This design was run with a modified .lib file in place of the original IHP SG13G2 PDK's. Gate delays, capacitances and power were changed (see the excerpt below), so these are not the results of the original IHP SG13G2. The PDK's .lef, .gds and wire RC files are unchanged.

--- config.mk ---
export PLATFORM = ihp-sg13g2
export DESIGN_NAME = i2c_regbank_ctrl
export DESIGN_NICKNAME = d
export VERILOG_FILES = /design/src/rtl/i2c_regbank_pkg.sv /design/src/rtl/i2c_regbank_mem.sv /design/src/rtl/i2c_regbank_ctrl.sv
export SDC_FILE = /design/constraint.sdc
export NUM_CORES = 1
export LEC_CHECK = 0
export CORE_MARGIN = 20
export CORE_UTILIZATION = 60
export DETAILED_ROUTE_END_ITERATION = 8
export DONT_BUFFER_PORTS = 1
export GPL_ROUTABILITY_DRIVEN = 0
export LIB_FILES = /design/modified/sg13g2_stdcell_typ_1p20V_25C.lib
export PLACE_DENSITY_LB_ADDON = 0.15
export RECOVER_POWER = 50
export SYNTH_ARGS = -nofsm -noshare
export SYNTH_HDL_FRONTEND = slang
export SYNTH_SLANG_ARGS = --single-unit
--- constraint.sdc ---
create_clock -name clk6x -period 2.2 [get_ports clk6x]
set_input_delay 0.22 -clock clk6x [delete_from_list [all_inputs] [get_ports clk6x]]
set_output_delay 0.22 -clock clk6x [all_outputs]
set_load 0.01 [all_outputs]
--- src/rtl/i2c_regbank_pkg.sv ---
// I2C register bank shared types and defaults.
// Pointer wrap vs. saturate is selected by I2C_REGBANK_PTR_WRAP_EN.
package i2c_regbank_pkg;

  localparam int DEF_ADDR_W = 4;

  typedef enum logic [2:0] {
    ST_IDLE   = 3'd0,
    ST_GETPTR = 3'd1,
    ST_WRDATA = 3'd2,
    ST_RDDATA = 3'd3,
    ST_NACKED = 3'd4
  } state_e;

endpackage

--- src/rtl/i2c_regbank_mem.sv ---
// Register array with two write ports (A wins on same index)
// and two combinational read ports.
module i2c_regbank_mem
  import i2c_regbank_pkg::*;
#(
  parameter int AW = DEF_ADDR_W
) (
  input  logic          i_clk,
  input  logic          i_rst,
  input  logic          i_a_we,
  input  logic [AW-1:0] i_a_addr,
  input  logic [7:0]    i_a_wdata,
  input  logic          i_b_we,
  input  logic [AW-1:0] i_b_addr,
  input  logic [7:0]    i_b_wdata,
  input  logic [AW-1:0] i_ra_addr,
  output logic [7:0]    o_ra_data,
  input  logic [AW-1:0] i_rb_addr,
  output logic [7:0]    o_rb_data
);

  localparam int NREGS = 2 ** AW;

  logic [7:0] r_mem [NREGS];
  logic       w_b_ok;

  assign w_b_ok = i_b_we && !(i_a_we && (i_a_addr == i_b_addr));

  always_ff @(posedge i_clk or posedge i_rst) begin
    if (i_rst) begin
      for (int i = 0; i < NREGS; i++) begin
        r_mem[i] <= 8'h00;
      end
    end else begin
      if (w_b_ok) begin
        r_mem[i_b_addr] <= i_b_wdata;
      end
      if (i_a_we) begin
        r_mem[i_a_addr] <= i_a_wdata;
      end
    end
  end

  assign o_ra_data = r_mem[i_ra_addr];
  assign o_rb_data = r_mem[i_rb_addr];

endmodule

--- src/rtl/i2c_regbank_ctrl.sv ---
// I2C slave register bank controller; define I2C_REGBANK_PTR_WRAP_EN
// to wrap the pointer at the top instead of saturating.
module i2c_regbank_ctrl
  import i2c_regbank_pkg::*;
#(
  parameter int ADDR_W = DEF_ADDR_W
) (
  input  logic              clk6x,
  input  logic              reset,
  input  logic              devsel_i,
  input  logic              rw_bit_i,
  input  logic [7:0]        rxbyte_i,
  input  logic              rxbyte_v_i,
  output logic [7:0]        txbyte_o,
  input  logic              txbyte_deq_i,
  input  logic              tx_nacked_i,
  input  logic [ADDR_W-1:0] host_addr_i,
  input  logic [7:0]        host_wdata_i,
  input  logic              host_we_i,
  output logic [7:0]        host_rdata_o,
  output logic              wr_strobe_o,
  output logic [ADDR_W-1:0] wr_addr_o,
  output logic [7:0]        wr_data_o
);

  localparam logic [ADDR_W-1:0] LAST = '1;

  state_e            r_state;
  logic [ADDR_W-1:0] r_ptr;
  logic              r_armed;
  logic              r_wr_strobe;
  logic [ADDR_W-1:0] r_wr_addr;
  logic [7:0]        r_wr_data;
  logic              w_wr;
  logic [ADDR_W-1:0] w_ptr_inc;

  assign w_wr = devsel_i && rxbyte_v_i && (r_state == ST_WRDATA);

`ifdef I2C_REGBANK_PTR_WRAP_EN
  assign w_ptr_inc = r_ptr + ADDR_W'(1);
`else
  assign w_ptr_inc = (r_ptr == LAST) ? r_ptr : r_ptr + ADDR_W'(1);
`endif

  // r_armed blocks a transfer until devsel has been seen low after reset
  always_ff @(posedge clk6x or posedge reset) begin
    if (reset) begin
      r_state <= ST_IDLE;
      r_ptr   <= '0;
      r_armed <= 1'b0;
    end else if (!devsel_i) begin
      r_state <= ST_IDLE;
      r_armed <= 1'b1;
    end else begin
      unique case (r_state)
        ST_IDLE: begin
          if (r_armed) begin
            r_state <= rw_bit_i ? ST_RDDATA : ST_GETPTR;
          end
        end
        ST_GETPTR: begin
          if (rxbyte_v_i) begin
            r_ptr   <= rxbyte_i[ADDR_W-1:0];
            r_state <= ST_WRDATA;
          end
        end
        ST_WRDATA: begin
          if (rxbyte_v_i) begin
            r_ptr <= w_ptr_inc;
          end
        end
        ST_RDDATA: begin
          if (tx_nacked_i) begin
            r_state <= ST_NACKED;
          end else if (txbyte_deq_i) begin
            r_ptr <= w_ptr_inc;
          end
        end
        ST_NACKED: begin
          r_state <= ST_NACKED;
        end
        default: begin
          r_state <= ST_IDLE;
        end
      endcase
    end
  end

  always_ff @(posedge clk6x or posedge reset) begin
    if (reset) begin
      r_wr_strobe <= 1'b0;
      r_wr_addr   <= '0;
      r_wr_data   <= 8'h00;
    end else begin
      r_wr_strobe <= w_wr;
      if (w_wr) begin
        r_wr_addr <= r_ptr;
        r_wr_data <= rxbyte_i;
      end
    end
  end

  assign wr_strobe_o = r_wr_strobe;
  assign wr_addr_o   = r_wr_addr;
  assign wr_data_o   = r_wr_data;

  i2c_regbank_mem #(
    .AW (ADDR_W)
  ) u_mem (
    .i_clk     (clk6x),
    .i_rst     (reset),
    .i_a_we    (w_wr),
    .i_a_addr  (r_ptr),
    .i_a_wdata (rxbyte_i),
    .i_b_we    (host_we_i),
    .i_b_addr  (host_addr_i),
    .i_b_wdata (host_wdata_i),
    .i_ra_addr (r_ptr),
    .o_ra_data (txbyte_o),
    .i_rb_addr (host_addr_i),
    .o_rb_data (host_rdata_o)
  );

endmodule

--- ihp-sg13g2_excerpts/config.mk ---
# Excerpt of ihp-sg13g2/config.mk
# The design's config.mk overrides what is set with ?=.
export DONT_USE_CELLS += \
sg13g2_lgcp_1 \
sg13g2_sighold \
sg13g2_slgcp_1 \
sg13g2_dfrbp_2
export IO_PLACER_V ?= Metal2
export IO_PLACER_H ?= Metal3
export CORE_MARGIN ?= 17.5
export PLACE_DENSITY ?= 0.65
export MIN_ROUTING_LAYER    ?= Metal2
export MAX_ROUTING_LAYER    ?= Metal5
--- ihp-sg13g2_excerpts/tech.lef ---
# Excerpt of ihp-sg13g2/lef/sg13g2_tech.lef
LAYER Metal1
  TYPE ROUTING ;
  DIRECTION HORIZONTAL ;
  PITCH 0.42 ;
  WIDTH 0.16 ;
END Metal1
LAYER Metal2
  TYPE ROUTING ;
  DIRECTION VERTICAL ;
  PITCH 0.48 ;
  WIDTH 0.20 ;
END Metal2
LAYER Metal3
  TYPE ROUTING ;
  DIRECTION HORIZONTAL ;
  PITCH 0.42 ;
  WIDTH 0.20 ;
END Metal3
LAYER Metal4
  TYPE ROUTING ;
  DIRECTION VERTICAL ;
  PITCH 0.48 ;
  WIDTH 0.20 ;
END Metal4
LAYER Metal5
  TYPE ROUTING ;
  DIRECTION HORIZONTAL ;
  PITCH 0.42 ;
  WIDTH 0.20 ;
END Metal5
# Excerpt of ihp-sg13g2/lef/sg13g2_stdcell.lef
SITE CoreSite
  CLASS CORE ;
  SIZE 0.48 BY 3.78 ;
END CoreSite
--- ihp-sg13g2_excerpts/setRC.tcl ---
# Excerpt of ihp-sg13g2/setRC.tcl
# Resistance in kohm and capacitance in pF, per um of wire. Final timing uses extracted values instead.
set_layer_rc -layer Metal2 -resistance 2.53519E-03 -capacitance 1.69121E-04
set_layer_rc -layer Metal3 -resistance 1.54329E-03 -capacitance 1.82832E-04
set_layer_rc -layer Metal4 -resistance 6.31424E-04 -capacitance 1.66454E-04
set_layer_rc -layer Metal5 -resistance 6.84051E-04 -capacitance 8.57431E-05
set_wire_rc -signal -resistance 2.07259E-03 -capacitance 1.73072E-04
set_wire_rc -clock -resistance 2.48603E-03 -capacitance 1.44812E-04
--- ihp-sg13g2_excerpts/modified/cells.lib ---
/* modified .lib: these are not the original PDK's values */
/* An excerpt, not the whole library; the values are the modified ones that the flow read. It holds,
   for a selection of cell families, the type with the most instances after synthesis of the first
   run. Some cells of the worst setup path after layout of the first run are included. Some of that
   path's arcs have their delay table, with only the index points near the path's slews and loads.
   Where several tables fit an arc's edges, the slowest sets its delay; tables that set no delay on
   this path are left out. Further tables are examples, with their first few index points only.
   Everything else is left out. */
/* /design/modified/sg13g2_stdcell_typ_1p20V_25C.lib (modified) */
library (sg13g2_stdcell_typ_1p20V_25C) {
  delay_model : table_lookup;
  capacitive_load_unit (1,pf);
  leakage_power_unit : "1pW";
  time_unit : "1ns";
  voltage_unit : "1V";
  nom_voltage : 1.2;
  power_lut_template (POWER_7x7ds1) {
    variable_1 : input_transition_time;
    variable_2 : total_output_net_capacitance;
  }
  lu_table_template (TIMING_DELAY_7x7ds1) {
    variable_1 : input_net_transition;
    variable_2 : total_output_net_capacitance;
  }
  power_lut_template (passive_POWER_7x1ds1) {
    variable_1 : input_transition_time;
  }
  cell (sg13g2_a21oi_1) {
    area : 9.072;
    cell_leakage_power : 74.41;
    pin (Y) {
      direction : "output";
      function : "!((A1*A2)+B1)";
      timing () {
        related_pin : "A1";
        timing_sense : negative_unate;
        timing_type : combinational;
        cell_rise (TIMING_DELAY_7x7ds1) {
          index_1 ("0.0186, 0.0966, 0.174");
          index_2 ("0.001, 0.0234, 0.039");
          values ( \
            "0.050663, 0.192999, 0.290235", \
            "0.0784596, 0.228055, 0.325749", \
            "0.0936755, 0.257528, 0.356465" \
          );
        }
      }
    }
    pin (A1) {
      direction : "input";
      capacitance : 0.00343587;
    }
    pin (A2) {
      direction : "input";
      capacitance : 0.00347642;
    }
    pin (B1) {
      direction : "input";
      capacitance : 0.00328125;
    }
  }
  cell (sg13g2_and2_1) {
    area : 9.072;
    cell_leakage_power : 75.6855;
    pin (X) {
      direction : "output";
      function : "(A*B)";
      timing () {
        related_pin : "A";
        timing_sense : positive_unate;
        timing_type : combinational;
        cell_rise (TIMING_DELAY_7x7ds1) {
          index_1 ("0.0186, 0.0966");
          index_2 ("0.001, 0.0234");
          values ( \
            "0.0503861, 0.102662", \
            "0.0748503, 0.127866" \
          );
        }
      }
    }
    pin (A) {
      direction : "input";
      capacitance : 0.00256799;
    }
    pin (B) {
      direction : "input";
      capacitance : 0.00256148;
    }
  }
  cell (sg13g2_buf_1) {
    area : 7.2576;
    cell_leakage_power : 89.3568;
    pin (X) {
      direction : "output";
      function : "A";
      timing () {
        related_pin : "A";
        timing_sense : positive_unate;
        timing_type : combinational;
        cell_rise (TIMING_DELAY_7x7ds1) {
          index_1 ("0.0186, 0.0966, 0.174, 0.3294, 0.6408, 1.263");
          index_2 ("0.039, 0.0648, 0.108");
          values ( \
            "0.157302, 0.228511, 0.347459", \
            "0.190946, 0.262043, 0.381174", \
            "0.2122, 0.283416, 0.402387", \
            "0.243724, 0.314619, 0.433451", \
            "0.289196, 0.360001, 0.478391", \
            "0.354621, 0.42486, 0.543411" \
          );
        }
      }
    }
    pin (A) {
      direction : "input";
      capacitance : 0.0026029;
    }
  }
  cell (sg13g2_dfrbpq_1) {
    area : 48.9888;
    cell_leakage_power : 362.466;
    pin (Q) {
      direction : "output";
      function : "IQ";
      timing () {
        related_pin : "CLK";
        timing_sense : non_unate;
        timing_type : rising_edge;
        cell_rise (TIMING_DELAY_7x7ds1) {
          index_1 ("0.0186, 0.0966, 0.174");
          index_2 ("0.001, 0.0234");
          values ( \
            "0.104729, 0.148443", \
            "0.129902, 0.174", \
            "0.1471, 0.191118" \
          );
        }
      }
    }
    pin (CLK) {
      direction : "input";
      capacitance : 0.00285277;
      internal_power () {
        rise_power (passive_POWER_7x1ds1) {
          index_1 ("0.0186, 0.0966");
          values ( \
            "0.00651761, 0.00628969" \
          );
        }
      }
    }
    pin (D) {
      direction : "input";
      capacitance : 0.00146221;
    }
    pin (RESET_B) {
      direction : "input";
      capacitance : 0.00523926;
    }
    ff (IQ,IQN) {
      clear : "RESET_B'";
      clocked_on : "CLK";
      next_state : "D";
    }
  }
  cell (sg13g2_inv_1) {
    area : 5.4432;
    cell_leakage_power : 28.3514;
    pin (Y) {
      direction : "output";
      function : "!(A)";
      timing () {
        related_pin : "A";
        timing_sense : negative_unate;
        timing_type : combinational;
        cell_rise (TIMING_DELAY_7x7ds1) {
          index_1 ("0.0186, 0.0966");
          index_2 ("0.001, 0.0234, 0.039");
          values ( \
            "0.0125445, 0.0517871, 0.0781636", \
            "0.0242984, 0.0777012, 0.105129" \
          );
        }
      }
    }
    pin (A) {
      direction : "input";
      capacitance : 0.00355564;
    }
  }
  cell (sg13g2_mux4_1) {
    area : 38.1024;
    cell_leakage_power : 251.087;
    pin (X) {
      direction : "output";
      function : "(A0*(!S0*!S1))+(A1*(S0*!S1))+(A2*(!S0*S1))+(A3*(S0*S1))";
      timing () {
        related_pin : "A1";
        timing_sense : positive_unate;
        timing_type : combinational;
        cell_fall (TIMING_DELAY_7x7ds1) {
          index_1 ("0.0186, 0.0966");
          index_2 ("0.001, 0.0234, 0.039");
          values ( \
            "0.101924, 0.152033, 0.176714", \
            "0.121172, 0.171323, 0.196272" \
          );
        }
      }
      timing () {
        related_pin : "S0";
        timing_sense : negative_unate;
        timing_type : combinational;
        when : "(A2 * !A3 * S1)";
        cell_fall (TIMING_DELAY_7x7ds1) {
          index_1 ("0.3294, 0.6408");
          index_2 ("0.001, 0.0234");
          values ( \
            "0.187014, 0.237744", \
            "0.221992, 0.272891" \
          );
        }
      }
      internal_power () {
        related_pin : "S1";
        rise_power (POWER_7x7ds1) {
          index_1 ("0.0186, 0.0966, 0.174");
          index_2 ("0.001, 0.0234, 0.039");
          values ( \
            "0.00386696, 0.00402255, 0.00404631", \
            "0.00401953, 0.00420798, 0.00422036", \
            "0.00416095, 0.00430348, 0.00434092" \
          );
        }
      }
    }
    pin (A0) {
      direction : "input";
      capacitance : 0.00242069;
    }
    pin (A1) {
      direction : "input";
      capacitance : 0.00240097;
    }
    pin (A2) {
      direction : "input";
      capacitance : 0.00241951;
    }
    pin (A3) {
      direction : "input";
      capacitance : 0.00247324;
    }
    pin (S0) {
      direction : "input";
      capacitance : 0.00717644;
    }
    pin (S1) {
      direction : "input";
      capacitance : 0.0043657;
    }
  }
  cell (sg13g2_nand3_1) {
    area : 9.072;
    cell_leakage_power : 40.9769;
    pin (Y) {
      direction : "output";
      function : "!(A*B*C)";
      timing () {
        related_pin : "A";
        timing_sense : negative_unate;
        timing_type : combinational;
        cell_rise (TIMING_DELAY_7x7ds1) {
          index_1 ("0.0186, 0.0966");
          index_2 ("0.001, 0.0234");
          values ( \
            "0.0212634, 0.0741914", \
            "0.0409142, 0.109865" \
          );
        }
      }
      internal_power () {
        related_pin : "C";
        rise_power (POWER_7x7ds1) {
          index_1 ("0.0186, 0.0966");
          index_2 ("0.001, 0.0234");
          values ( \
            "0.0012806, 0.00128709", \
            "0.001165, 0.001229" \
          );
        }
      }
    }
    pin (A) {
      direction : "input";
      capacitance : 0.0024766;
    }
    pin (B) {
      direction : "input";
      capacitance : 0.00258816;
    }
    pin (C) {
      direction : "input";
      capacitance : 0.00256209;
    }
  }
  cell (sg13g2_nor3_1) {
    area : 9.072;
    cell_leakage_power : 70.3622;
    pin (Y) {
      direction : "output";
      function : "!(A+B+C)";
      timing () {
        related_pin : "A";
        timing_sense : negative_unate;
        timing_type : combinational;
        cell_rise (TIMING_DELAY_7x7ds1) {
          index_1 ("0.0186, 0.0966");
          index_2 ("0.001, 0.0234, 0.039");
          values ( \
            "0.0522013, 0.187409, 0.280257", \
            "0.0695912, 0.206029, 0.299167" \
          );
        }
      }
    }
    pin (A) {
      direction : "input";
      capacitance : 0.00325186;
    }
    pin (B) {
      direction : "input";
      capacitance : 0.00326404;
    }
    pin (C) {
      direction : "input";
      capacitance : 0.00313066;
    }
  }
  cell (sg13g2_o21ai_1) {
    area : 9.072;
    cell_leakage_power : 68.3856;
    pin (Y) {
      direction : "output";
      function : "!((A1+A2)*B1)";
      timing () {
        related_pin : "A1";
        timing_sense : negative_unate;
        timing_type : combinational;
        cell_rise (TIMING_DELAY_7x7ds1) {
          index_1 ("0.0186, 0.0966, 0.174");
          index_2 ("0.001, 0.0234");
          values ( \
            "0.0728572, 0.243753", \
            "0.10393, 0.279075", \
            "0.124134, 0.309304" \
          );
        }
      }
    }
    pin (A1) {
      direction : "input";
      capacitance : 0.0034727;
    }
    pin (A2) {
      direction : "input";
      capacitance : 0.00344082;
    }
    pin (B1) {
      direction : "input";
      capacitance : 0.00330592;
    }
  }
  cell (sg13g2_or2_1) {
    area : 9.072;
    cell_leakage_power : 105.703;
    pin (X) {
      direction : "output";
      function : "(A+B)";
      timing () {
        related_pin : "A";
        timing_sense : positive_unate;
        timing_type : combinational;
        cell_rise (TIMING_DELAY_7x7ds1) {
          index_1 ("0.0186, 0.0966, 0.174");
          index_2 ("0.001, 0.0234");
          values ( \
            "0.0569304, 0.123564", \
            "0.0944657, 0.161628", \
            "0.118672, 0.186713" \
          );
        }
      }
    }
    pin (A) {
      direction : "input";
      capacitance : 0.00239469;
    }
    pin (B) {
      direction : "input";
      capacitance : 0.00222821;
    }
  }
  cell (sg13g2_xor2_1) {
    area : 14.5152;
    cell_leakage_power : 92.4085;
    pin (X) {
      direction : "output";
      function : "(A^B)";
      timing () {
        related_pin : "A";
        timing_sense : non_unate;
        timing_type : combinational;
        cell_rise (TIMING_DELAY_7x7ds1) {
          index_1 ("0.0186, 0.0966");
          index_2 ("0.001, 0.0234");
          values ( \
            "0.0575517, 0.186854", \
            "0.0855928, 0.219292" \
          );
        }
      }
    }
    pin (A) {
      direction : "input";
      capacitance : 0.00505584;
    }
    pin (B) {
      direction : "input";
      capacitance : 0.00451934;
    }
  }
}
(results with the modified .lib)
# Word level (Yosys, flattened, before mapping)
# Cells that the tools add are included.
op_classes:
  n_addsub: 1
  n_mul: 0
  div: 0
  n_lt_le_gt_ge: 4
  eq_ne: 14
  shift: 0
  muxes: 26
  n_bitwise: 2
  reduce_logical: 11
ops:
  columns: ["operator", "n"]
  rows:
  - ["$bwmux W128", 2]
  - ["$mux W128", 2]
  - ["$bmux W8 S4", 2]
  - ["$demux W8 S4", 2]
  - ["$mux W8", 6]
  - ["$mux W4", 5]
  - ["$pmux W3 S5", 1]
  - ["$mux W3", 4]
  - ["$pmux W4 S3", 1]
  - ["$ge A5 B5 Y1 const B", 2]
  - ["$lt A5 B1 Y1 const B", 2]
  - ["$ne A2 B2 Y1 const B", 5]
  - ["$not A4 Y5", 2]
  - ["$ne A3 B3 Y1 const B", 3]
  - ["$eq A3 B2 Y1 const B", 2]
  - ["$logic_and A1 B1 Y1", 6]
  - ["$reduce_and A6 Y1", 1]
  - ["$add A4 B1 Y4 const B", 1]
  - ["$eq A4 B4 Y1", 1]
  - ["$eq A4 B4 Y1 const B", 1]
  - ["$reduce_and A4 Y1", 1]
  - ["$eq A3 B1 Y1 const B", 1]
  - ["$eq A3 B3 Y1 const B", 1]
  - ["$logic_not A3 Y1", 1]
  - ["other kinds (3)", 3]
totals:
  reg_bits: 149
  latchBits: 0
  ram_bits: 0
  rom_bits: 0
  in_bits: 28
  word_cells: 80
  n_memories: 0

# Longest topological paths before layout
# Gate-level depths: netlist of the first run.
depth:
  word_depth: 9
  mapped_depth: 11
  ltp_nobuf: 5

# By module
# Synthesis of the first run repeated with hierarchy kept, for this count alone.
hier_totals:
  cells_unflattened: 1106
  area_unflattened_um2: 18361.0
modules_own_cells:
  columns: ["mod", "n_inst", "cells_per_inst", "area_per_inst_um2", "seq_area_each_um2"]
  rows:
  - ["i2c_regbank_mem", 1, 1018, 16577.6, 6270.6]
  - ["i2c_regbank_ctrl", 1, 88, 1783.5, 1028.8]

# Least setup slack after synthesis of the first run
# Ideal clock, no wire load.
synth_timing:
  path_kind: "input to output"
  from: "in host_addr_i[0]"
  to: "out host_rdata_o[0]"
  t_arrival_ps: 960
  t_required_ps: 1980
  path_slack_ps: 1020
  cell_stages: 4
  cell_sequence: "buf_2 -> buf_1 -> mux4_1 -> mux4_1"
synth_between:
  elab_chain_len: 4
synth_lines:
  columns: ["element", "line", "rtl"]
  rows:
  - ["start: declaration", "i2c_regbank_ctrl.sv:17", "input logic [ADDR_W-1:0] host_addr_i,"]
  - ["$not A4 Y5 (implied by the code)", "i2c_regbank_mem.sv:45", "assign o_rb_data = r_mem[i_rb_addr];"]
  - ["$bmux W8 S4", "i2c_regbank_mem.sv:45", null]
  - ["$mux W8 (implied by the code) (2 in a row)", "i2c_regbank_mem.sv:45", null]
  - ["end: declaration", "i2c_regbank_ctrl.sv:20", "output logic [7:0] host_rdata_o,"]
# No other way between the ends. The select of a mux whose other input is x is not followed.

# Final worst setup path of the first run
layout_timing:
  from: "reg r_ptr[0]"
  to: "out txbyte_o[3]"
layout_between:
  elab_chain_len: 4
layout_lines:
  columns: ["element", "line", "rtl"]
  rows:
  - ["start: declaration", "i2c_regbank_ctrl.sv:29", "logic [ADDR_W-1:0] r_ptr;"]
  - ["start signal: assignment", "i2c_regbank_ctrl.sv:63", "r_ptr <= rxbyte_i[ADDR_W-1:0];"]
  - ["start signal: assignment", "i2c_regbank_ctrl.sv:69", "r_ptr <= w_ptr_inc;"]
  - ["start signal: assignment", "i2c_regbank_ctrl.sv:76", "r_ptr <= w_ptr_inc;"]
  - ["$not A4 Y5 (implied by the code)", "i2c_regbank_mem.sv:44", "assign o_ra_data = r_mem[i_ra_addr];"]
  - ["$bmux W8 S4", "i2c_regbank_mem.sv:44", null]
  - ["$mux W8 (implied by the code) (2 in a row)", "i2c_regbank_mem.sv:44", null]
  - ["end: declaration", "i2c_regbank_ctrl.sv:14", "output logic [7:0] txbyte_o,"]
# No other way between the ends. The select of a mux whose other input is x is not followed.

# Cells and area after synthesis of the first run, for the excerpt's cell types
synth_cell_usage:
  columns: ["cell_type", "n", "total_area_um2"]
  rows:
  - ["nand3_1", 278, 2522.0]
  - ["dfrbpq_1", 149, 7299.3]
  - ["mux4_1", 80, 3048.2]
  - ["buf_1", 70, 508.0]
  - ["a21oi_1", 39, 353.8]
  - ["nor3_1", 38, 344.7]
  - ["o21ai_1", 33, 299.4]
  - ["and2_1", 17, 154.2]
  - ["inv_1", 13, 70.8]
  - ["or2_1", 6, 54.4]
  - ["xor2_1", 4, 58.1]
  - ["types not in the excerpt (17)", 282, 2826.7]
  - ["total", 1009, 17539.7]

# Cell delays on the worst setup path of the routed design of the first run
# Loads are pin plus wire capacitance. Wire resistance can move a delay away from a plain table lookup.
layout_launch:
  path_kind: "register to output"
  launch_clk_at_ns: 0.3858
layout_path_arcs:
  columns: ["cell_type", "arc", "edge_in_out", "wire_delay_in_ns", "input_transition_ns", "load_cap_pF", "arc_delay_ns", "out_arrival_ns"]
  rows:
  - ["dfrbpq_1", "CLK to Q", "rise to rise", 0.0000, 0.0255, 0.0121, 0.1285, 0.5143]
  - ["buf_1", "A to X", "rise to rise", 0.0001, 0.0389, 0.0398, 0.1680, 0.6824]
  - ["buf_1", "A to X", "rise to rise", 0.0005, 0.1656, 0.0815, 0.3244, 1.0073]
  - ["buf_1", "A to X", "rise to rise", 0.0043, 0.3317, 0.0879, 0.3774, 1.3890]
  - ["mux4_1", "S0 to X", "rise to fall", 0.0006, 0.3570, 0.0072, 0.2041, 1.5937]
  - ["mux4_1", "A1 to X", "fall to fall", 0.0001, 0.0351, 0.0233, 0.1554, 1.7491]
layout_capture:
  t_arrival_ns: 1.7499
  t_required_ns: 1.9800
  path_slack_ns: 0.2301

(results with the modified .lib)
==> results of run 1 <==
cells in the mapped netlist, drive strengths merged:
cell type	instances	area, sq um
and3	1	12.7
or4	1	14.5
a22oi	3	32.5
a221oi	33	479
a21o	1	12.7
nor2b	6	54.4
nor2	13	94.3
or2	6	54.4
xor2	4	58.1
nand2b	17	154
dfrbpq	149	7300
mux4	80	3050
buf	117	1040
o21ai	33	299
nor3	38	345
nor4	15	316
a21oi	39	354
nand4	12	131
nand3	278	2520
nand3b	2	25.4
inv	13	70.8
nand2	129	936
mux2	2	36.3
and2	17	154
metrics by stage:
| stage | hold slack, ns | std cells | utilization [%] | total power [mW] | worst slack (ns) |
|---|---|---|---|---|---|
| 6_report | 0.0161 | 1094 | 68.0 | 8.48 | 0.230 |
| 3_3_place_gp | 0.201 | 1003 | 61.1 | 5.55 | 0.546 |
| 4_1_cts | 0.00183 | 1076 | 67.5 | 8.38 | 0.228 |
| 5_1_grt | 0.00427 | 1094 | 68.0 | 8.83 | 0.125 |
| 2_1_floorplan | 0.188 | 1009 | - | 4.86 | 0.324 |
| 3_5_place_dp | 0.202 | 1003 | 61.1 | 5.66 | 0.494 |
final cells by class:
cell class / instances / area (sq um)
Multi-Input combinational cell: 730 / 9130
Fill cell: 1305 / 9080
Sequential cell: 149 / 7300
Clock buffer: 60 / 1600
Timing Repair Buffer: 142 / 1160
Inverter: 13 / 70.8
power by group through the flow:
stage                     combinational (mW)  clock [mW]  sequential [mW]
final                                   2.23        2.72             3.54
after global routing                    2.39        2.83             3.61
after CTS                               2.17        2.69             3.52
after detailed placement                2.13           0             3.53
after global placement                  2.05           0             3.50
after floorplan                         1.60           0             3.26
cells by family after synthesis:
family                    after synthesis
AOI/OAI and AO/OA                     109
muxes                                  82
DFF                                   149
and+or+nand+nor                       535
buffers and inverters                 130
xor gates and xnor gates                4
flip-flops by register name, indices dropped and copies added (netlist names):
register / count
r_armed: 1
wr_data_o: 8
wr_strobe_o: 1
r_ptr: 4
u_mem.r_mem: 128
wr_addr_o: 4
r_state: 3
worst max path at each step:
stage,endpoint,slack (ns),startpoint
finish,txbyte_o[3],0.23,r_ptr[0]
global route,txbyte_o[3],0.12,r_ptr[0]
CTS,txbyte_o[7],0.23,r_ptr[0]
detailed placement,u_mem.r_mem[25],0.49,rxbyte_v_i
global placement,u_mem.r_mem[30],0.55,rxbyte_v_i
floorplan,r_armed,0.32,reset
critical path, cell delays in order (launching register included):
cell and delay [ns]:
dfrbpq_1 0.13, buf_1 0.17, buf_1 0.32, buf_1 0.38, mux4_1 0.20, mux4_1 0.16
metal layers:
| metal | vias up | part of all wire [%] | GRT usage [%] |
|---|---|---|---|
| Metal2 | 4333 | 46 | 32.9 |
| Metal3 | 567 | 45 | 22.3 |
| Metal5 | - | 0.27 | 0.0389 |
| Metal1 | 4131 | - | - |
| Metal4 | 17 | 9.0 | 0.952 |
what timing repair did:
item / in CTS / in global routing
hold buffers: 13 / 0
setup buffers: 0 / 0
hold endpoints to repair: 100 / 0
==> results.py, run 1 <==
metrics = {
    "global_route": {
        "grtUsageTotal_pct": 13.7,
        "grt_pass1_vias": 8657,
        "grt_pass1_wl_um": 68600,
        "antenna_found_initial": 0,
        "grt_max_degree": 39,
        "gr-total-overflow": 0,
    },
    "synthesis": {
        "synth_xor_area_share_pct": 0.331,
        "synth-seq-area-share_pct": 41.6,
        "synth_comb_area_leader": "simple AND/OR/NAND/NOR gates",
        "postSynthAreaPerCell_sq_um": 17.4,
        "syn_area_sq_mm": 0.0175,
        "synth_simple_gate_area_share_pct": 27.4,
        "synth_compound_area_share_pct": 6.71,
        "synth_nets": 1037,
        "ys_ff_latch": 149,
        "synthMuxAreaShare_pct": 17.6,
        "yosys_warnings": 1,
        "post_synth_inst_count": 1009,
        "ys_types": 28,
    },
    "power": {
        "p_int_mw": 5.44,
        "ir_worst_vdd_mv": 5.24,
        "p_clk_share_pct": 32.0,
        "p_comb_share_pct": 26.3,
        "cellLeakagePower_nw": 543,
        "p_switching_mw": 3.05,
        "power_density_mw_per_mm2": 440,
        "sw_frac_of_total_pct": 35.9,
        "seq_power_share_pct": 41.7,
    },
    "floorplan": {
        "initial_core_util_pct": 61.9,
        "tap_cells": 0,
        "die-area_sq_mm": 0.0445,
        "pin_count": 57,
        "die_y_um": 211,
        "rows": 44,
        "die_x_um": 211,
        "fp.coreArea_sq_mm": 0.0283,
    },
    "timing": {
        "worst_pin_slew_ns": 0.645,
        "fin_crit_sh_pct": 89.5,
        "tns_ns": 0,
        "maxSlewViolCount": 0,
        "fmax_mhz": 508,
        "finClkSkew_ns": 0.00969,
        "relSlewSlack_pct": 74.3,
        "drv_fanout": 1,
        "rsz0062_at_grt": "false",
        "finalSetupViolCount": 0,
        "period_minus_slack_ns": 1.97,
        "hold_viol": 0,
    },
    "route": {
        "dr.pass1.iters": 4,
        "viasPerCell": 8.27,
        "wl_metal4_um": 4330,
        "wirelength_um": 48300,
        "first_iter_violations": 899,
        "via_count": 9048,
        "wl_per_cell_um": 44.2,
        "wl_metal2_um": 22100,
        "metal3_length_um": 21800,
        "ant_nets": 0,
        "route.detailed.drc": 0,
    },
    "outcome": {
        "violations": "max-fanout violations",
        "status": "finished with violations",
    },
    "critical_path": {
        "reg2reg_slack_ns": 0.31,
        "crit_required_ns": 1.98,
        "crit_arrival_ns": 1.75,
        "crit_fanout": 8,
        "regToRegStartpoint": "r_state[1]",
        "reg2reg_depth": 9,
        "crit_type": "reg2out",
        "worstSetupStartpointType": "flop",
        "r2r-end": "u_mem.r_mem[98]",
        "end_kind": "output pin",
    },
    "final_layout": {
        "drive_gt1_share_pct": 6.86,
        "final_common_cell": "nand3_1",
        "nets": 1113,
        "most-common-layout-cells": "nand3_1, dfrbpq_1, nand2_1",
        "stdcell_area_sq_mm": 0.0193,
        "antenna-diode-count": 0,
        "area_delta_synth_final_pct": 9.83,
    },
    "clocking": {
        "clock-root-buffer": "buf_8",
        "clock_path_buffers": 3,
        "clk_latency_ns": 0.40,
        "cts_tree": "built",
        "htree_num_levels": 5,
        "cts_resized": 0,
        "cts.clk_slew.worst_paths_ns": 0.03,
        "cts_buffers": 49,
        "cts_sinks": 149,
    },
    "flow_run": {
        "cap_violations": 0,
    },
    "hold_path": {
        "whs_endpoint": "r_state[2]",
        "worstHoldPathType": "in2reg",
        "worstHoldStart": "tx_nacked_i",
        "hold_depth": 3,
    },
    "placed_design": {
        "hpwl_um": 35800,
        "portBuffers": 0,
        "placed_area_sq_mm": 0.0173,
    },
}
Note: power is estimated with default switching activity, not from simulation.
==> inputs of run 2 (changes only) <==
==> constraint.sdc (replaced) <==
create_clock -name clk6x -period 2.2 [get_ports clk6x]
set_input_delay 0.33 -clock clk6x [delete_from_list [all_inputs] [get_ports clk6x]]
set_output_delay 0.33 -clock clk6x [all_outputs]
set_load 0.01 [all_outputs]
(results with the modified .lib)
==> results.py, run 2 (synthesized netlist as in run 1, its figures left out) <==
metrics = {
    "final_layout": {
        "stdcell_area_sq_mm": 0.0189,
        "drive_gt1_share_pct": 7.14,
        "instances_no_fill": 1064,
        "nFillCells": 1305,
        "largest-register": "u_mem.r_mem",
        "nets": 1083,
        "largest_reg_flops": 128,
        "area_delta_synth_final_pct": 7.98,
        "final_common_cell": "nand3_1",
        "most-common-layout-cells": "nand3_1, dfrbpq_1, nand2_1",
        "antenna-diode-count": 0,
    },
    "global_route": {
        "gr-total-overflow": 0,
        "grt_max_degree": 39,
        "grt_pass1_vias": 8618,
        "grtUsageTotal_pct": 13.7,
        "antenna_found_initial": 0,
        "grt_pass1_wl_um": 68500,
    },
    "power": {
        "p_clk_share_pct": 32.2,
        "p_switching_mw": 2.98,
        "p_comb_share_pct": 25.6,
        "seq_power_share_pct": 42.2,
        "p_int_mw": 5.42,
        "cellLeakagePower_nw": 557,
        "power_density_mw_per_mm2": 443,
        "sw_frac_of_total_pct": 35.5,
        "ir_worst_vdd_mv": 5.83,
    },
    "placed_design": {
        "portBuffers": 0,
        "hpwl_um": 35800,
        "placed_area_sq_mm": 0.0173,
        "post-place-ws_ns": 0.411,
        "placed_cells": 1003,
    },
    "outcome": {
        "violations": "max-fanout violations",
        "status": "finished with violations",
    },
    "route": {
        "dr.pass1.iters": 5,
        "wl_metal4_um": 3970,
        "first_iter_violations": 740,
        "wirelength_um": 46500,
        "ant_nets": 0,
        "viasPerCell": 8.40,
        "metal3_length_um": 21600,
        "top_layer": "Metal5",
        "wl_per_cell_um": 43.7,
        "wl_metal2_um": 20500,
        "route.detailed.drc": 0,
        "via_count": 8935,
    },
    "hold_path": {
        "worstHoldPathType": "in2reg",
        "hold_depth": 2,
        "whs_endpoint": "u_mem.r_mem[66]",
        "worstHoldStart": "rxbyte_i[2]",
    },
    "critical_path": {
        "crit_type": "reg2out",
        "regToRegStartpoint": "r_ptr[1]",
        "reg2reg_depth": 6,
        "end_kind": "output pin",
        "crit_required_ns": 1.87,
        "worstSetupStartpointType": "flop",
        "reg2reg_slack_ns": 0.52,
        "r2r-end": "u_mem.r_mem[121]",
        "crit_arrival_ns": 1.73,
        "crit_fanout": 8,
    },
    "timing": {
        "maxSlewViolCount": 0,
        "fmax_mhz": 486,
        "relSlewSlack_pct": 75.4,
        "hold_viol": 0,
        "finClkSkew_ns": 0.00543,
        "tns_ns": 0,
        "drv_fanout": 1,
        "period_minus_slack_ns": 2.06,
        "worst_pin_slew_ns": 0.616,
        "finalSetupViolCount": 0,
        "fin_ws_ns": 0.141,
        "rsz0062_at_grt": "false",
        "fin_crit_sh_pct": 93.6,
        "holdWs_ns": 0.0343,
    },
    "floorplan": {
        "initial_core_util_pct": 61.9,
        "rows": 44,
        "tap_cells": 0,
        "die_x_um": 211,
        "fp.coreArea_sq_mm": 0.0283,
        "die_y_um": 211,
        "pin_count": 57,
        "die-area_sq_mm": 0.0445,
    },
    "clocking": {
        "cts_resized": 0,
        "clock_path_buffers": 3,
        "cts_buffers": 49,
        "clock-root-buffer": "buf_8",
        "htree_num_levels": 5,
        "clk_latency_ns": 0.39,
        "cts_sinks": 149,
        "cts_tree": "built",
        "cts.clk_slew.worst_paths_ns": 0.03,
    },
    "flow_run": {
        "cap_violations": 0,
    },
}
## run 2: metal layers
metal / up-vias / track usage [%]
Metal2: 4271 / 31.9
Metal1: 4056 / -
Metal4: 26 / 1.38
Metal5: - / 0.179
Metal3: 582 / 22.6
## run 2: worst max-delay path, cell delays in order (launching register included)
cell and delay, ns:
dfrbpq_1 0.16, buf_1 0.25, buf_4 0.25, buf_1 0.33
mux4_1 0.20, mux4_1 0.15
## run 2: area by class of cell
type | instances | area (sq um) | area share (%)
clock buffer | 60 | 1600 | 8.47
multi-input combinational | 730 | 9130 | 48.2
sequential | 149 | 7300 | 38.5
timing repair buffer | 112 | 831 | 4.39
inverter | 13 | 70.8 | 0.374
## run 2: how the worst max path moves through the flow
stage | from | end | slack, ns | cells past startpoint
2_1_floorplan | reset | r_armed | 0.21 | 1
3_3_place_gp | host_addr_i[1] | u_mem.r_mem[30] | 0.48 | 6
3_5_place_dp | host_addr_i[1] | u_mem.r_mem[124] | 0.41 | 6
4_1_cts | r_ptr[0] | txbyte_o[3] | 0.13 | 5
5_1_grt | r_ptr[0] | txbyte_o[3] | 0.08 | 5
6_report | r_ptr[0] | txbyte_o[3] | 0.14 | 5
## run 2: repair_timing
item	4_1_cts	5_1_grt
endpoints found under the setup margin	0	0
setup buffers	0	0
hold buffers	1	0
endpoints found under the hold margin	2	0
## run 2: power groups by stage
| stage | Combinational (mW) | Clock, mW | Sequential (mW) |
|---|---|---|---|
| finish | 2.15 | 2.70 | 3.54 |
| global route | 2.32 | 2.83 | 3.62 |
| CTS | 2.12 | 2.69 | 3.53 |
| detailed placement | 2.12 | 0 | 3.54 |
| global placement | 2.04 | 0 | 3.51 |
| floorplan | 1.60 | 0 | 3.26 |
## run 2: per-stage QoR
stage          util [%]  power (mW)
3_5_place_dp       61.1        5.66
5_1_grt            66.8        8.78
2_1_floorplan         -        4.86
6_report           66.8        8.40
3_3_place_gp       61.1        5.55
4_1_cts            66.8        8.35
==> inputs of run 3 (changes only) <==
- CORE_UTILIZATION: 60 -> 55
(results with the modified .lib)
==> results.py, run 3 (synthesized netlist as in run 1, its figures left out) <==
metrics = {
    "timing": {
        "maxSlewViolCount": 0,
        "tns_ns": 0,
        "finalSetupViolCount": 0,
        "relSlewSlack_pct": 71.1,
        "period_minus_slack_ns": 2.11,
        "fmax_mhz": 475,
        "finClkSkew_ns": 0.0284,
        "fin_crit_sh_pct": 95.7,
        "worst_pin_slew_ns": 0.724,
        "drv_fanout": 1,
        "rsz0062_at_grt": "false",
        "hold_viol": 0,
    },
    "placed_design": {
        "portBuffers": 0,
        "hpwl_um": 36800,
        "placed_area_sq_mm": 0.0173,
    },
    "route": {
        "dr.pass1.iters": 5,
        "wl_metal4_um": 5300,
        "first_iter_violations": 809,
        "viasPerCell": 8.47,
        "metal3_length_um": 22300,
        "wirelength_um": 49900,
        "ant_nets": 0,
        "wl_per_cell_um": 46.3,
        "wl_metal2_um": 21700,
        "via_count": 9123,
        "route.detailed.drc": 0,
        "top_layer": "Metal5",
    },
    "clocking": {
        "htree_num_levels": 5,
        "clock-root-buffer": "buf_8",
        "cts_buffers": 49,
        "clk_latency_ns": 0.41,
        "cts_setup_buffers": 0,
        "clock_path_buffers": 3,
        "cts_tree": "built",
        "cts_sinks": 149,
        "cts.clk_slew.worst_paths_ns": 0.03,
    },
    "floorplan": {
        "die_x_um": 219,
        "initial_core_util_pct": 56.6,
        "rows": 46,
        "die-area_sq_mm": 0.0478,
        "pin_count": 57,
        "die_y_um": 219,
        "fp.coreArea_sq_mm": 0.0310,
        "tap_cells": 0,
    },
    "global_route": {
        "antenna_found_initial": 0,
        "gr-total-overflow": 0,
        "grtUsageTotal_pct": 13.3,
        "grt_max_degree": 39,
        "grt_pass1_wl_um": 70500,
        "grt_pass1_vias": 8642,
    },
    "outcome": {
        "violations": "max-fanout violations",
        "status": "finished with violations",
    },
    "power": {
        "p_clk_share_pct": 32.2,
        "seq_power_share_pct": 41.7,
        "cellLeakagePower_nw": 682,
        "ir_worst_vdd_mv": 13.3,
        "sw_frac_of_total_pct": 35.8,
        "p_switching_mw": 3.03,
        "finalPower_mw": 8.47,
        "p_comb_share_pct": 26.1,
        "p_int_mw": 5.43,
        "power_density_mw_per_mm2": 442,
    },
    "critical_path": {
        "reg2reg_depth": 7,
        "crit_type": "reg2out",
        "crit_fanout": 7,
        "reg2reg_slack_ns": 0.36,
        "crit_required_ns": 1.87,
        "crit_arrival_ns": 1.78,
        "end_kind": "output pin",
        "regToRegStartpoint": "r_state[1]",
        "crit_end": "txbyte_o[1]",
        "r2r-end": "u_mem.r_mem[28]",
        "critPathLaunch": "r_ptr[0]",
        "worstSetupStartpointType": "flop",
    },
    "final_layout": {
        "antenna-diode-count": 0,
        "largest_reg_flops": 128,
        "stdcell_area_sq_mm": 0.0191,
        "ff_latch_area_sq_mm": 0.00730,
        "drive_gt1_share_pct": 7.15,
        "largest-register": "u_mem.r_mem",
        "nets": 1096,
        "area_delta_synth_final_pct": 9.17,
        "most-common-layout-cells": "nand3_1, dfrbpq_1, nand2_1",
        "multi_input_area_sq_mm": 0.00913,
        "nFillCells": 1535,
        "final_common_cell": "nand3_1",
    },
    "flow_run": {
        "cap_violations": 0,
    },
    "hold_path": {
        "worstHoldStart": "rxbyte_i[1]",
        "worstHoldPathType": "in2reg",
    },
}
-- run 3: changes by cell type in the layout (fill, tap and decap cells not counted) --
cell and change:
buf_4 -1, buf_2 +2, dlygate4sd3_1 +13, buf_1 -1
-- run 3: power groups by stage --
| stage | clock network (mW) | registers [mW] | logic [mW] |
|---|---|---|---|
| 2_1_floorplan | 0 | 3.26 | 1.60 |
| 3_3_place_gp | 0 | 3.48 | 2.07 |
| 3_5_place_dp | 0 | 3.53 | 2.16 |
| 4_1_cts | 2.71 | 3.52 | 2.17 |
| 5_1_grt | 2.84 | 3.61 | 2.38 |
| 6_report | 2.73 | 3.53 | 2.21 |
-- run 3: worst min-delay path by stage --
stage          cells after the start         endpoint  slack, ns
2_1_floorplan                      1          r_armed       0.19
5_1_grt                            2  u_mem.r_mem[68]     -0.002
3_5_place_dp                       1          r_armed       0.21
3_3_place_gp                       1          r_armed       0.20
4_1_cts                            2  u_mem.r_mem[39]      0.004
6_report                           2  u_mem.r_mem[65]       0.02
-- run 3: timing repair --
item,CTS,global route
hold endpoints to repair,2,35
setup endpoints to repair,0,5
hold buffers,1,13
resized for setup,0,1
-- run 3: final cells by class --
class	instances	share of cell area, %
Multi-Input combinational cell	730	47.7
Clock buffer	60	8.38
Inverter	13	0.370
Timing Repair Buffer	125	5.43
Sequential cell	149	38.1
-- run 3: critical path, cell delays in order, from the launching register on --
cell and delay [ns]:
dfrbpq_1 0.15, buf_1 0.27, buf_1 0.30, buf_1 0.31, mux4_1 0.20, mux4_1 0.16
-- run 3: per-stage QoR --
| stage | utilization [%] | hold WS (ns) | std cells | setup WS (ns) |
|---|---|---|---|---|
| 6_report | 61.8 | 0.0220 | 1077 | 0.0938 |
| 3_5_place_dp | 55.9 | 0.206 | 1003 | 0.220 |
| 5_1_grt | 61.8 | -0.00210 | 1077 | 0.0556 |
| 3_3_place_gp | 55.9 | 0.203 | 1003 | 0.374 |
| 2_1_floorplan | - | 0.188 | 1009 | 0.214 |
| 4_1_cts | 61.2 | 0.00386 | 1064 | 0.0262 |
-- run 3: layer usage --
metal / global-route usage (%) / vias to the layer above
Metal5: 0.138 / -
Metal1: - / 4075
Metal2: 31.4 / 4323
Metal4: 1.57 / 55
Metal3: 21.4 / 670
